[src/rtl/vc_rr_pop_arbiter_pkg.sv]
`default_nettype none
// ============================================================================
//  Module      : vc_rr_pop_arbiter_pkg
//  Description : Shared constants, control-state encodings and helpers for
//                the per-VC round-robin pop arbiter.
//  Revision    : 1.0  initial release
// ============================================================================
package vc_rr_pop_arbiter_pkg;

    localparam int N_IN = 4;    // number of input FIFOs (fixed for this revision)
    localparam int DW   = 12;   // FIFO word width
    localparam int CNTW = 8;    // transferred-word counter width

    // Global one-hot control state
    typedef enum logic [3:0] {
        ST_RESET  = 4'b0001,
        ST_INIT   = 4'b0010,
        ST_IDLE   = 4'b0100,
        ST_ACTIVE = 4'b1000
    } ctrl_state_e;

    // One-hot (at most one bit set) to binary index
    function automatic logic [1:0] onehot4_to_idx(input logic [3:0] oh);
        onehot4_to_idx = {oh[3] | oh[2], oh[3] | oh[1]};
    endfunction

endpackage
`default_nettype wire

[src/rtl/vc_rr_pop_arbiter_rr_grant4.sv]
`default_nettype none
// ============================================================================
//  Module      : rr_grant4
//  Description : Combinational 4-way round-robin picker. Returns the first
//                requesting index scanning i_ptr, i_ptr+1, ... modulo 4.
//  Ports       : i_req[3:0]   request vector
//                i_ptr[1:0]   highest-priority index this cycle
//                o_gnt_valid  at least one request present
//                o_gnt_idx    granted index (i_ptr when nothing requests)
//  Revision    : 1.0  initial release
// ============================================================================
module rr_grant4 (
    input  logic [3:0] i_req,
    input  logic [1:0] i_ptr,
    output logic       o_gnt_valid,
    output logic [1:0] o_gnt_idx
);

    logic [1:0] w_idx;

    // Scan from the farthest offset down to offset 0 so the nearest
    // requester to i_ptr is the last (winning) assignment.
    always_comb begin
        o_gnt_valid = 1'b0;
        o_gnt_idx   = i_ptr;
        w_idx       = i_ptr;
        for (int k = 3; k >= 0; k--) begin
            w_idx = i_ptr + 2'(k);
            if (i_req[w_idx]) begin
                o_gnt_valid = 1'b1;
                o_gnt_idx   = w_idx;
            end
        end
    end

endmodule
`default_nettype wire

[src/rtl/vc_rr_pop_arbiter.sv]
`default_nettype none
// ============================================================================
//  Module      : vc_rr_pop_arbiter
//  Description : Round-robin pops one non-empty per-VC input FIFO per cycle
//                and pushes the word into a single output FIFO, honouring
//                output almost_full and the global control state.
//  Ports       : clk, reset      clock / synchronous active-high reset
//                state[3:0]      one-hot control state (RESET/INIT/IDLE/ACTIVE)
//                in_empty, in_data   per-input FIFO status and data_out
//                out_afull       output FIFO almost_full
//                in_pop          registered one-hot pop to input FIFOs
//                out_push, out_data  registered push and word to output FIFO
//                grant_id        source input of the word on out_data
//                xfer_cnt        words pushed since reset (wrapping)
//  Revision    : 1.0  initial release
// ============================================================================
module vc_rr_pop_arbiter
    import vc_rr_pop_arbiter_pkg::*;
(
    input  logic                 clk,
    input  logic                 reset,
    input  logic [3:0]           state,
    input  logic [N_IN-1:0]      in_empty,
    input  logic [N_IN*DW-1:0]   in_data,
    input  logic                 out_afull,
    output logic [N_IN-1:0]      in_pop,
    output logic                 out_push,
    output logic [DW-1:0]        out_data,
    output logic [1:0]           grant_id,
    output logic [CNTW-1:0]      xfer_cnt
);

    logic [DW-1:0]   w_in_word [N_IN];

    logic            w_rst;
    logic            w_grant;
    logic [3:0]      w_req;
    logic            w_gnt_valid;
    logic [1:0]      w_gnt_idx;

    logic [3:0]      r_in_pop_q,   w_in_pop_d;
    logic [1:0]      r_rr_ptr_q,   w_rr_ptr_d;
    logic            r_v1_q,       w_v1_d;
    logic [1:0]      r_sel_q,      w_sel_d;
    logic            r_out_push_q, w_out_push_d;
    logic [DW-1:0]   r_out_data_q, w_out_data_d;
    logic [1:0]      r_grant_id_q, w_grant_id_d;
    logic [CNTW-1:0] r_xfer_cnt_q, w_xfer_cnt_d;

    for (genvar gi = 0; gi < N_IN; gi++) begin : g_unpack
        assign w_in_word[gi] = in_data[gi*DW +: DW];
    end

    assign w_rst = reset | (state == ST_RESET);

    // An input popped last cycle has not yet updated its empty flag, so it
    // is excluded to avoid popping a 1-deep FIFO twice.
    assign w_req   = ~in_empty & ~r_in_pop_q;
    assign w_grant = (state == ST_ACTIVE) & ~out_afull & w_gnt_valid;

    rr_grant4 u_rr_grant4 (
        .i_req       (w_req),
        .i_ptr       (r_rr_ptr_q),
        .o_gnt_valid (w_gnt_valid),
        .o_gnt_idx   (w_gnt_idx)
    );

    always_comb begin
        // Grant stage
        w_in_pop_d = '0;
        w_rr_ptr_d = r_rr_ptr_q;
        if (w_grant) begin
            w_in_pop_d[w_gnt_idx] = 1'b1;
            w_rr_ptr_d            = w_gnt_idx + 2'd1;
        end

        // Stage 1: remember which FIFO was popped; its data appears next cycle
        w_v1_d  = |r_in_pop_q;
        w_sel_d = onehot4_to_idx(r_in_pop_q);

        // Stage 2: capture the returned word and push it; keeps draining in
        // INIT/IDLE so already-popped words are never lost
        w_out_push_d = r_v1_q;
        w_out_data_d = r_out_data_q;
        w_grant_id_d = r_grant_id_q;
        w_xfer_cnt_d = r_xfer_cnt_q;
        if (r_v1_q) begin
            w_out_data_d = w_in_word[r_sel_q];
            w_grant_id_d = r_sel_q;
            w_xfer_cnt_d = r_xfer_cnt_q + CNTW'(1);
        end
    end

    always_ff @(posedge clk) begin
        if (w_rst) begin
            r_in_pop_q   <= '0;
            r_rr_ptr_q   <= '0;
            r_v1_q       <= 1'b0;
            r_sel_q      <= '0;
            r_out_push_q <= 1'b0;
            r_out_data_q <= '0;
            r_grant_id_q <= '0;
            r_xfer_cnt_q <= '0;
        end else begin
            r_in_pop_q   <= w_in_pop_d;
            r_rr_ptr_q   <= w_rr_ptr_d;
            r_v1_q       <= w_v1_d;
            r_sel_q      <= w_sel_d;
            r_out_push_q <= w_out_push_d;
            r_out_data_q <= w_out_data_d;
            r_grant_id_q <= w_grant_id_d;
            r_xfer_cnt_q <= w_xfer_cnt_d;
        end
    end

    assign in_pop   = r_in_pop_q;
    assign out_push = r_out_push_q;
    assign out_data = r_out_data_q;
    assign grant_id = r_grant_id_q;
    assign xfer_cnt = r_xfer_cnt_q;

endmodule
`default_nettype wire
[config.mk]
export PLATFORM = asap7
export DESIGN_NAME = vc_rr_pop_arbiter
export DESIGN_NICKNAME = d
export VERILOG_FILES = /design/src/rtl/vc_rr_pop_arbiter_pkg.sv /design/src/rtl/vc_rr_pop_arbiter_rr_grant4.sv /design/src/rtl/vc_rr_pop_arbiter.sv
export SDC_FILE = /design/constraint.sdc
export NUM_CORES = 1
export LEC_CHECK = 0
export ABC_AREA = 1
export BUFFER_PORTS_ARGS = -buffer_cell BUFx4_ASAP7_75t_R
export CAP_MARGIN = 10
export CORE_MARGIN = 1.5
export CORE_UTILIZATION = 52
export CORNER = BC
export DETAILED_ROUTE_END_ITERATION = 16
export PLACE_DENSITY = 0.8
export SYNTH_ARGS = -nofsm -noshare
export SYNTH_HDL_FRONTEND = slang
export SYNTH_SLANG_ARGS = --single-unit
[constraint.sdc]
# times in ps, capacitances in fF
create_clock -name clk -period 290 [get_ports clk]
set_clock_uncertainty 10 [all_clocks]
set_input_delay 29 -clock clk [delete_from_list [all_inputs] [get_ports clk]]
set_output_delay 29 -clock clk [all_outputs]
set_load 1 [all_outputs]
==> results of run 1 <==
-- state kept, by name, indices dropped and copies added (netlist names) --
name,count
r_rr_ptr_q,2
grant_id,2
xfer_cnt,8
in_pop,4
r_sel_q,2
out_data,12
out_push,1
r_v1_q,1
-- metrics by stage --
| stage | hold WS (ps) | worst slack, ps | area [um2] | cells | power, mW |
|---|---|---|---|---|---|
| 2_1_floorplan | 34.06 | 82.39 | 31.41 | 266 | 0.2156 |
| 3_3_place_gp | 34.91 | 59.10 | 41.00 | 399 | 0.2474 |
| 3_5_place_dp | 35.51 | 56.17 | 41.00 | 399 | 0.2480 |
| 4_1_cts | 12.19 | 57.73 | 41.74 | 407 | 0.3537 |
| 5_1_grt | 11.15 | 47.75 | 41.74 | 407 | 0.3626 |
| 6_report | 12.90 | 56.50 | 41.74 | 407 | 0.3525 |
-- Yosys cell counts (all sizes together) --
| cell | n | area, um2 |
|---|---|---|
| INV | 46 | 2.158 |
| DFFHQN | 32 | 9.331 |
| OA21 | 27 | 2.756 |
| NOR2 | 24 | 2.216 |
| NAND2 | 19 | 1.954 |
| AO21 | 16 | 1.400 |
| AOI21 | 13 | 1.516 |
| BUF | 13 | 1.152 |
| AND2 | 12 | 1.050 |
| OAI21 | 12 | 1.400 |
| OR2 | 8 | 0.6998 |
| AND3 | 7 | 0.6124 |
| AO22 | 7 | 0.9185 |
| AO32 | 7 | 0.8165 |
| NAND3 | 7 | 1.385 |
| OA211 | 7 | 0.8165 |
| AND4 | 2 | 0.2187 |
| AOI211 | 2 | 0.3499 |
| OR4 | 2 | 0.2041 |
| NOR3 | 1 | 0.1604 |
| OR5 | 1 | 0.1166 |
| XOR2 | 1 | 0.1750 |
-- critical path: cells and delay by family (launching register included) --
family                 cells  cell delay, ps
buffers and inverters      2              39
flip-flops                 1              57
AND/OR/NAND/NOR            5              87
AO/OA/AOI/OAI              2              29
-- logic make-up after synthesis --
kind of cell / count (synthesis) / synth area share [%]
buffers and inverters: 59 / 10.54
flip-flops: 32 / 29.71
AND/OR/NAND/NOR: 83 / 27.44
XOR/XNOR: 1 / 0.5571
AO/OA/AOI/OAI: 91 / 31.75
-- final timing paths --
kind	slack, ps	to	start
setup / recovery	57	in_pop[0]$_SDFF_PP0_	r_rr_ptr_q[0]$_SDFFE_PP0P_
hold / removal	13	out_data[6]$_SDFFE_PP0P_	in_data[30]
setup reg to reg	57	in_pop[0]$_SDFF_PP0_	r_rr_ptr_q[0]$_SDFFE_PP0P_
hold reg to reg	36	out_data[6]$_SDFFE_PP0P_	out_data[6]$_SDFFE_PP0P_
-- layer usage --
layer  up-vias  routed length, um  GRT usage, %
M1        1049                  -             -
M2        1302                275         16.78
M3         136                327         15.16
M4          58                 59         2.816
M5           0                 61         3.727
M6           0                  0             0
M7           -                  0             0
-- report_power, final --
group / total [mW] / switching, mW / internal [mW]
combinational: 0.0737 / 0.0310 / 0.0426
sequential: 0.167 / 0.00102 / 0.166
clock: 0.111 / 0.0588 / 0.0526
total: 0.352 / 0.0908 / 0.262
-- final cells by class --
cell class	instances	area [um2]	area share, %
repair buffers	90	9.113	21.83
multi-input cells	175	18.76	44.95
clock inverters	1	0.07290	0.1746
well taps	56	1.633	3.912
flip-flops and latches	32	9.331	22.35
clock buffers	7	0.6707	1.607
inverters	46	2.158	5.169
==> impl_metrics.ini, run 1 <==
[worst_setup_path]
cp_max_fo = 7
cp-start-kind = flip-flop
endpoint_kind = flip-flop
cp.required_ps = 310
crit_chain = BUFx3 -> NAND3x2 -> OAI21x1 -> NOR2x2 -> INVx1 -> NAND2x1 -> OAI21x1 -> NAND2x2 -> AND4x2
cp_slowest_cell = DFFHQNx1
worstSetupPathType = flip-flop to flip-flop
crit_top_cell = OAI21x1
worstPathArrival_ps = 253
reg2regPathDepth = 9
max_stage_delay_ps = 57

[finish]
final_common_cell = BUFx4
post-route-util_pct = 71.50
final_cell_mix = 85 x BUFx4, 37 x INVx1, 32 x DFFHQNx1, 27 x OA21x2, 22 x NOR2x1
fin_nets = 409
antenna_cells = 0
fillCellCount = 323
synthToLayoutAreaGrowth_pct = 32.92
drive_gt1_share_pct = 48.72

[sta]
rsz0062_at_grt = no
setup_tns_ps = 0
finalSetupViolations = 0
max_freq_mhz = 4283
final_hold_viol_count = 0
tightest_slew_ps = 119.6
period_needed_ps = 233.5
finalMaxSlewViolations = 0
finalCritPeriodShare_pct = 80.52
maxSlewHeadroom_pct = 62.62

[synth]
ys_ff_latch = 32
ys_seq_area_share_pct = 29.71
ys_types = 30
syn_nets = 325
syn_area_um2 = 31.41
synthCells = 266
syn_area_per_cell_um2 = 0.1181
yosysWarnings = 1

[worst_hold_path]
min_path_cells = 4
hold_class = primary input to flip-flop

[place]
gp_congestion = 0.5128
dp_hpwl_um = 598.5
port-buffer-count = 85

[floorplan]
die_w_um = 10.77
start_util_pct = 53.80
coreArea_um2 = 58.38
die_h_um = 10.77
ios = 86
dieArea_um2 = 116.0
num_rows = 28

[clock_tree]
clk_pin_slew_ps = 24
cts-htree-levels = 2
ctsHoldBuffers = 0
cts_root_buf = BUFx2
clock-sinks = 32
cts.path.max_buffers = 2
cts_made_buffers = 5
postCtsSetupBuffers = 0
clock_latency_ps = 37
post_cts_resized = 0
cts_tree = built

[grt]
gr-total-overflow = 0
grt_first_pass_wirelength_um = 1163
grt_max_degree = 26
grt_pass1_vias = 2511
grt_usage_pct = 7.878

[detailed_routing]
vias_per_cell = 6.253
wl_um = 724
wl_per_cell_um = 1.779
drtAntennaViolNets = 0
vias = 2545
drt-initial-drc-count = 80
dr.pass1.iters = 2
drc = 0

[power]
powerDensity_nw_per_um2 = 8444
vdd_ir_drop_max_uv = 2467
p_leak_nw = 28.81

[outcome]
outcome = completed

[job]
cap_violations = 0
(Power assumes the default switching activity.)
==> run 2, diff against run 1 <==
clock period = 225 ps   (was 290 ps; I/O delays follow)
==> impl_metrics.ini, run 2 (synthesis gave the netlist of run 1 again) <==
[worst_hold_path]
hp-start = in_data[34]
hold_class = primary input to flip-flop

[floorplan]
num_rows = 28
coreArea_um2 = 58.38
dieArea_um2 = 116.0
start_util_pct = 53.80
die_h_um = 10.77
die_w_um = 10.77
ios = 86

[sta]
rsz0062_at_grt = no
max_freq_mhz = 4697
period_needed_ps = 212.9
final_hold_viol_count = 0
setup_tns_ps = 0
tightest_slew_ps = 97.89
maxSlewHeadroom_pct = 69.41
timing.hold.ws_ps = 7.182
finalSetupViolations = 0
finalMaxSlewViolations = 0
finalCritPeriodShare_pct = 94.62

[finish]
drive_gt1_share_pct = 49.01
stdcell_area_um2 = 41.92
largest_reg_flops = 12
fin_nets = 412
antenna_cells = 0
final_cell_mix = 85 x BUFx4, 37 x INVx1, 32 x DFFHQNx1, 27 x OA21x2, 22 x NOR2x1
final_common_cell = BUFx4
synthToLayoutAreaGrowth_pct = 33.47

[grt]
gr-total-overflow = 0
grt_max_degree = 26
grt_first_pass_wirelength_um = 1102
grt_pass1_vias = 2469
grt_usage_pct = 7.484

[worst_setup_path]
worstPathArrival_ps = 232
cp.required_ps = 244
crit_chain = BUFx6f -> AOI21x1 -> NOR2x2 -> NAND2x1 -> NAND2x1 -> NOR2x1 -> OAI21x1 -> NAND2x2 -> AND4x2
startpoint = r_rr_ptr_q[0]$_SDFFE_PP0P_
r2r_start = r_rr_ptr_q[0]$_SDFFE_PP0P_
crit_top_cell = NAND2x1
cp_max_fo = 10
path_delay_family = simple AND/OR/NAND/NOR gates
worstSetupPathType = flip-flop to flip-flop
endpoint_kind = flip-flop
cp-start-kind = flip-flop
cp_slowest_cell = DFFHQNx1
path_buf_inv = 1
max_stage_delay_ps = 45

[detailed_routing]
drtAntennaViolNets = 0
dr.pass1.iters = 2
drt-initial-drc-count = 44
drc = 0
wl_per_cell_um = 1.711
vias_per_cell = 6.289
vias = 2572
wl_um = 700

[clock_tree]
postCtsSetupBuffers = 0
clock_latency_ps = 36
post_cts_resized = 0
clock-sinks = 32
cts_made_buffers = 5
cts_tree = built
cts.path.max_buffers = 2
cts_root_buf = BUFx2
cts-htree-levels = 2
ctsHoldBuffers = 0
clk_pin_slew_ps = 21

[job]
cap_violations = 0

[outcome]
outcome = completed

[power]
vdd_ir_drop_max_uv = 3081
finalPower_mw = 0.4315
p_leak_nw = 29.13
powerDensity_nw_per_um2 = 10290

[place]
dpl-instance-area_um2 = 41.32
port-buffer-count = 85
gp_congestion = 0.5229
dp_hpwl_um = 588.1
==> run 2: cell types whose count changed in the layout (fill, tap and decap cells not counted), sizes merged <==
cell / previous run / this run
INV: 47 / 46
BUF: 97 / 100
==> run 2: path summary, 6_finish.rpt <==
check             depth (start not counted)                         to  slack, ps
setup / recovery                          9       in_pop[0]$_SDFF_PP0_         12
hold / removal                            4  out_data[10]$_SDFFE_PP0P_          7
setup reg to reg                          9       in_pop[0]$_SDFF_PP0_         12
hold reg to reg                           2   out_data[0]$_SDFFE_PP0P_         35
==> run 2: metal layers <==
metal	wire [um]	up-vias	GRT usage, %	share of wire, %
M1	-	1054	-	-
M2	264	1320	15.69	38
M3	298	141	13.87	43
M4	62	57	2.923	8.9
M5	75	0	4.280	11
M6	0	0	0	0
M7	0	-	0	0
==> run 2: metrics by stage <==
| stage | std cells | worst slack, ps | utilization, % |
|---|---|---|---|
| 4_1_cts | 409 | 12.75 | 71.80 |
| 2_1_floorplan | 266 | 17.39 | - |
| 5_1_grt | 409 | 3.399 | 71.80 |
| 3_3_place_gp | 402 | 12.10 | 70.78 |
| 6_report | 409 | 12.10 | 71.80 |
| 3_5_place_dp | 402 | 10.08 | 70.78 |
==> run 2: tightest hold or removal path: cells and delay by family <==
| kind | cells | cell delay (ps) |
|---|---|---|
| AND/OR/NAND/NOR | 1 | 7 |
| buffers and inverters | 1 | 15 |
| AO/OA/AOI/OAI | 2 | 22 |
==> run 2: area by class of cell <==
class	count	area [um2]
fill	332	16.46
sequential	32	9.331
timing repair buffer	93	9.433
tap	56	1.633
multi-input combinational	175	18.76
inverter	46	2.158
clock buffer	7	0.5978
==> run 2: report_power, final <==
group,internal (mW),total [mW],switching (mW)
registers,0.215,0.215,0.000788
logic,0.0557,0.0958,0.0401
clock network,0.0513,0.120,0.0691
total,0.321,0.431,0.110
==> run 3, diff against run 2 <==
CTS_CLUSTER_SIZE = 30   (was not set)
MAX_ROUTING_LAYER = M5   (was not set)
RECOVER_POWER = 100   (was not set)
==> impl_metrics.ini, run 3 (synthesis gave the netlist of run 1 again) <==
[worst_setup_path]
worstPathArrival_ps = 233
timing.rr.end = in_pop[0]$_SDFF_PP0_
max_stage_delay_ps = 45
cp-start-kind = flip-flop
r2r_start = r_rr_ptr_q[0]$_SDFFE_PP0P_
worstSetupPathType = flip-flop to flip-flop
cp.required_ps = 243
crit_top_cell = NAND2x1
cp_max_fo = 10
endpoint_kind = flip-flop
path_buf_inv = 1
crit_chain = BUFx6f -> AOI21x1 -> NOR2x2 -> NAND2x1 -> NAND2x1 -> NOR2x1 -> OAI21x1 -> NAND2x2 -> AND4x2
r2r_setup_slack_ps = 10
cp_slowest_cell = DFFHQNx1
reg2regPathDepth = 9
path_delay_family = simple AND/OR/NAND/NOR gates

[sta]
maxSlewHeadroom_pct = 68.96
max_freq_mhz = 4655
setup_tns_ps = 0
finalCritPeriodShare_pct = 95.48
period_needed_ps = 214.8
timing.hold.ws_ps = 6.914
finalMaxSlewViolations = 0
tightest_slew_ps = 99.32
final_hold_viol_count = 0
finalSetupViolations = 0
rsz0062_at_grt = no

[floorplan]
start_util_pct = 53.80
die_h_um = 10.77
dieArea_um2 = 116.0
ios = 86
num_rows = 28
die_w_um = 10.77
coreArea_um2 = 58.38

[grt]
grt_max_degree = 26
gr-total-overflow = 0
grt_usage_pct = 10.08
grt_first_pass_wirelength_um = 1131
grt_pass1_vias = 2483

[clock_tree]
clock_latency_ps = 36
cts_made_buffers = 5
clk_pin_slew_ps = 22
cts.path.max_buffers = 2
ctsHoldBuffers = 0
cts_root_buf = BUFx2
clock-sinks = 32
post_cts_resized = 0
postCtsSetupBuffers = 0
cts_tree = built
cts-htree-levels = 2

[detailed_routing]
drc = 0
drt-initial-drc-count = 30
dr.pass1.iters = 3
wl_per_cell_um = 1.751
vias = 2563
wirelength_m2_um = 271
wl_um = 716
wl_m4_um = 59
vias_per_cell = 6.267
wl_m3_um = 309
drtAntennaViolNets = 0

[finish]
stdcell_area_um2 = 41.90
fin_nets = 412
post-route-util_pct = 71.78
final_cell_mix = 85 x BUFx4, 40 x INVx1, 32 x DFFHQNx1, 27 x OA21x2, 22 x NOR2x1
synthToLayoutAreaGrowth_pct = 33.43
final_common_cell = BUFx4
drive_gt1_share_pct = 48.16
largest_reg_flops = 12
antenna_cells = 0

[job]
cap_violations = 0

[power]
powerDensity_nw_per_um2 = 10630
finalPower_mw = 0.4453
vdd_ir_drop_max_uv = 3128
p_leak_nw = 29.07

[place]
dpl-instance-area_um2 = 41.32
port-buffer-count = 85
dp_hpwl_um = 591.8
gp_congestion = 0.5436

[worst_hold_path]
hold_class = primary input to flip-flop
whs_endpoint = out_data[10]$_SDFFE_PP0P_
hp-start = in_data[34]
min_path_cells = 4

[outcome]
outcome = completed
[run 3: cell types whose count changed in the layout (fill, tap and decap cells not counted)]
cell / delta
BUFx12: +1
INVx1: +3
INVx2: -3
BUFx3: -3
BUFx2: +4
BUFx4f: -2
[run 3: metal layers]
metal	track usage, %	share of wire, %	up-vias
M1	-	-	1054
M4	2.353	8.2	60
M6	-	0	0
M7	-	0	-
M5	4.317	11	0
M3	14.47	43	154
M2	16.83	38	1295
[run 3: how the worst max path moves through the flow]
stage	from	to	slack [ps]	cells after the start
final	r_rr_ptr_q[0]$_SDFFE_PP0P_	in_pop[0]$_SDFF_PP0_	10	9
after CTS	r_rr_ptr_q[0]$_SDFFE_PP0P_	in_pop[0]$_SDFF_PP0_	11	9
after global placement	in_pop[1]$_SDFF_PP0_	in_pop[0]$_SDFF_PP0_	12	9
after floorplan	r_rr_ptr_q[0]$_SDFFE_PP0P_	in_pop[0]$_SDFF_PP0_	17	9
after detailed placement	r_rr_ptr_q[0]$_SDFFE_PP0P_	in_pop[0]$_SDFF_PP0_	10	9
after global routing	in_pop[3]$_SDFF_PP0_	r_rr_ptr_q[1]$_SDFFE_PP0P_	4	9
[run 3: final cells by class]
type                            instances  area (um2)
Multi-Input combinational cell        175       18.76
Fill cell                             316       16.48
Timing Repair Buffer                   93       9.390
Sequential cell                        32       9.331
Inverter                               46       2.114
Tap cell                               56       1.633
Clock buffer                            7      0.6707
[run 3: worst min-delay path, cell delays in order]
cell	delay [ps]
BUFx4	15
OA21x2	16
NOR2x1	7
AOI21x1	7
[run 3: where the power goes]
part | leakage, nW | switching (mW) | internal [mW]
sequential | 5.28 | 0.000775 | 0.215
combinational | 23.3 | 0.0402 | 0.0555
clock | 0.489 | 0.0688 | 0.0654
total | 29.1 | 0.110 | 0.335
[run 3: through the flow]
stage / setup WS, ps / cells
2_1_floorplan: 17.39 / 266
3_3_place_gp: 12.07 / 402
3_5_place_dp: 10.26 / 402
4_1_cts: 11.44 / 409
5_1_grt: 3.701 / 409
6_report: 10.18 / 409
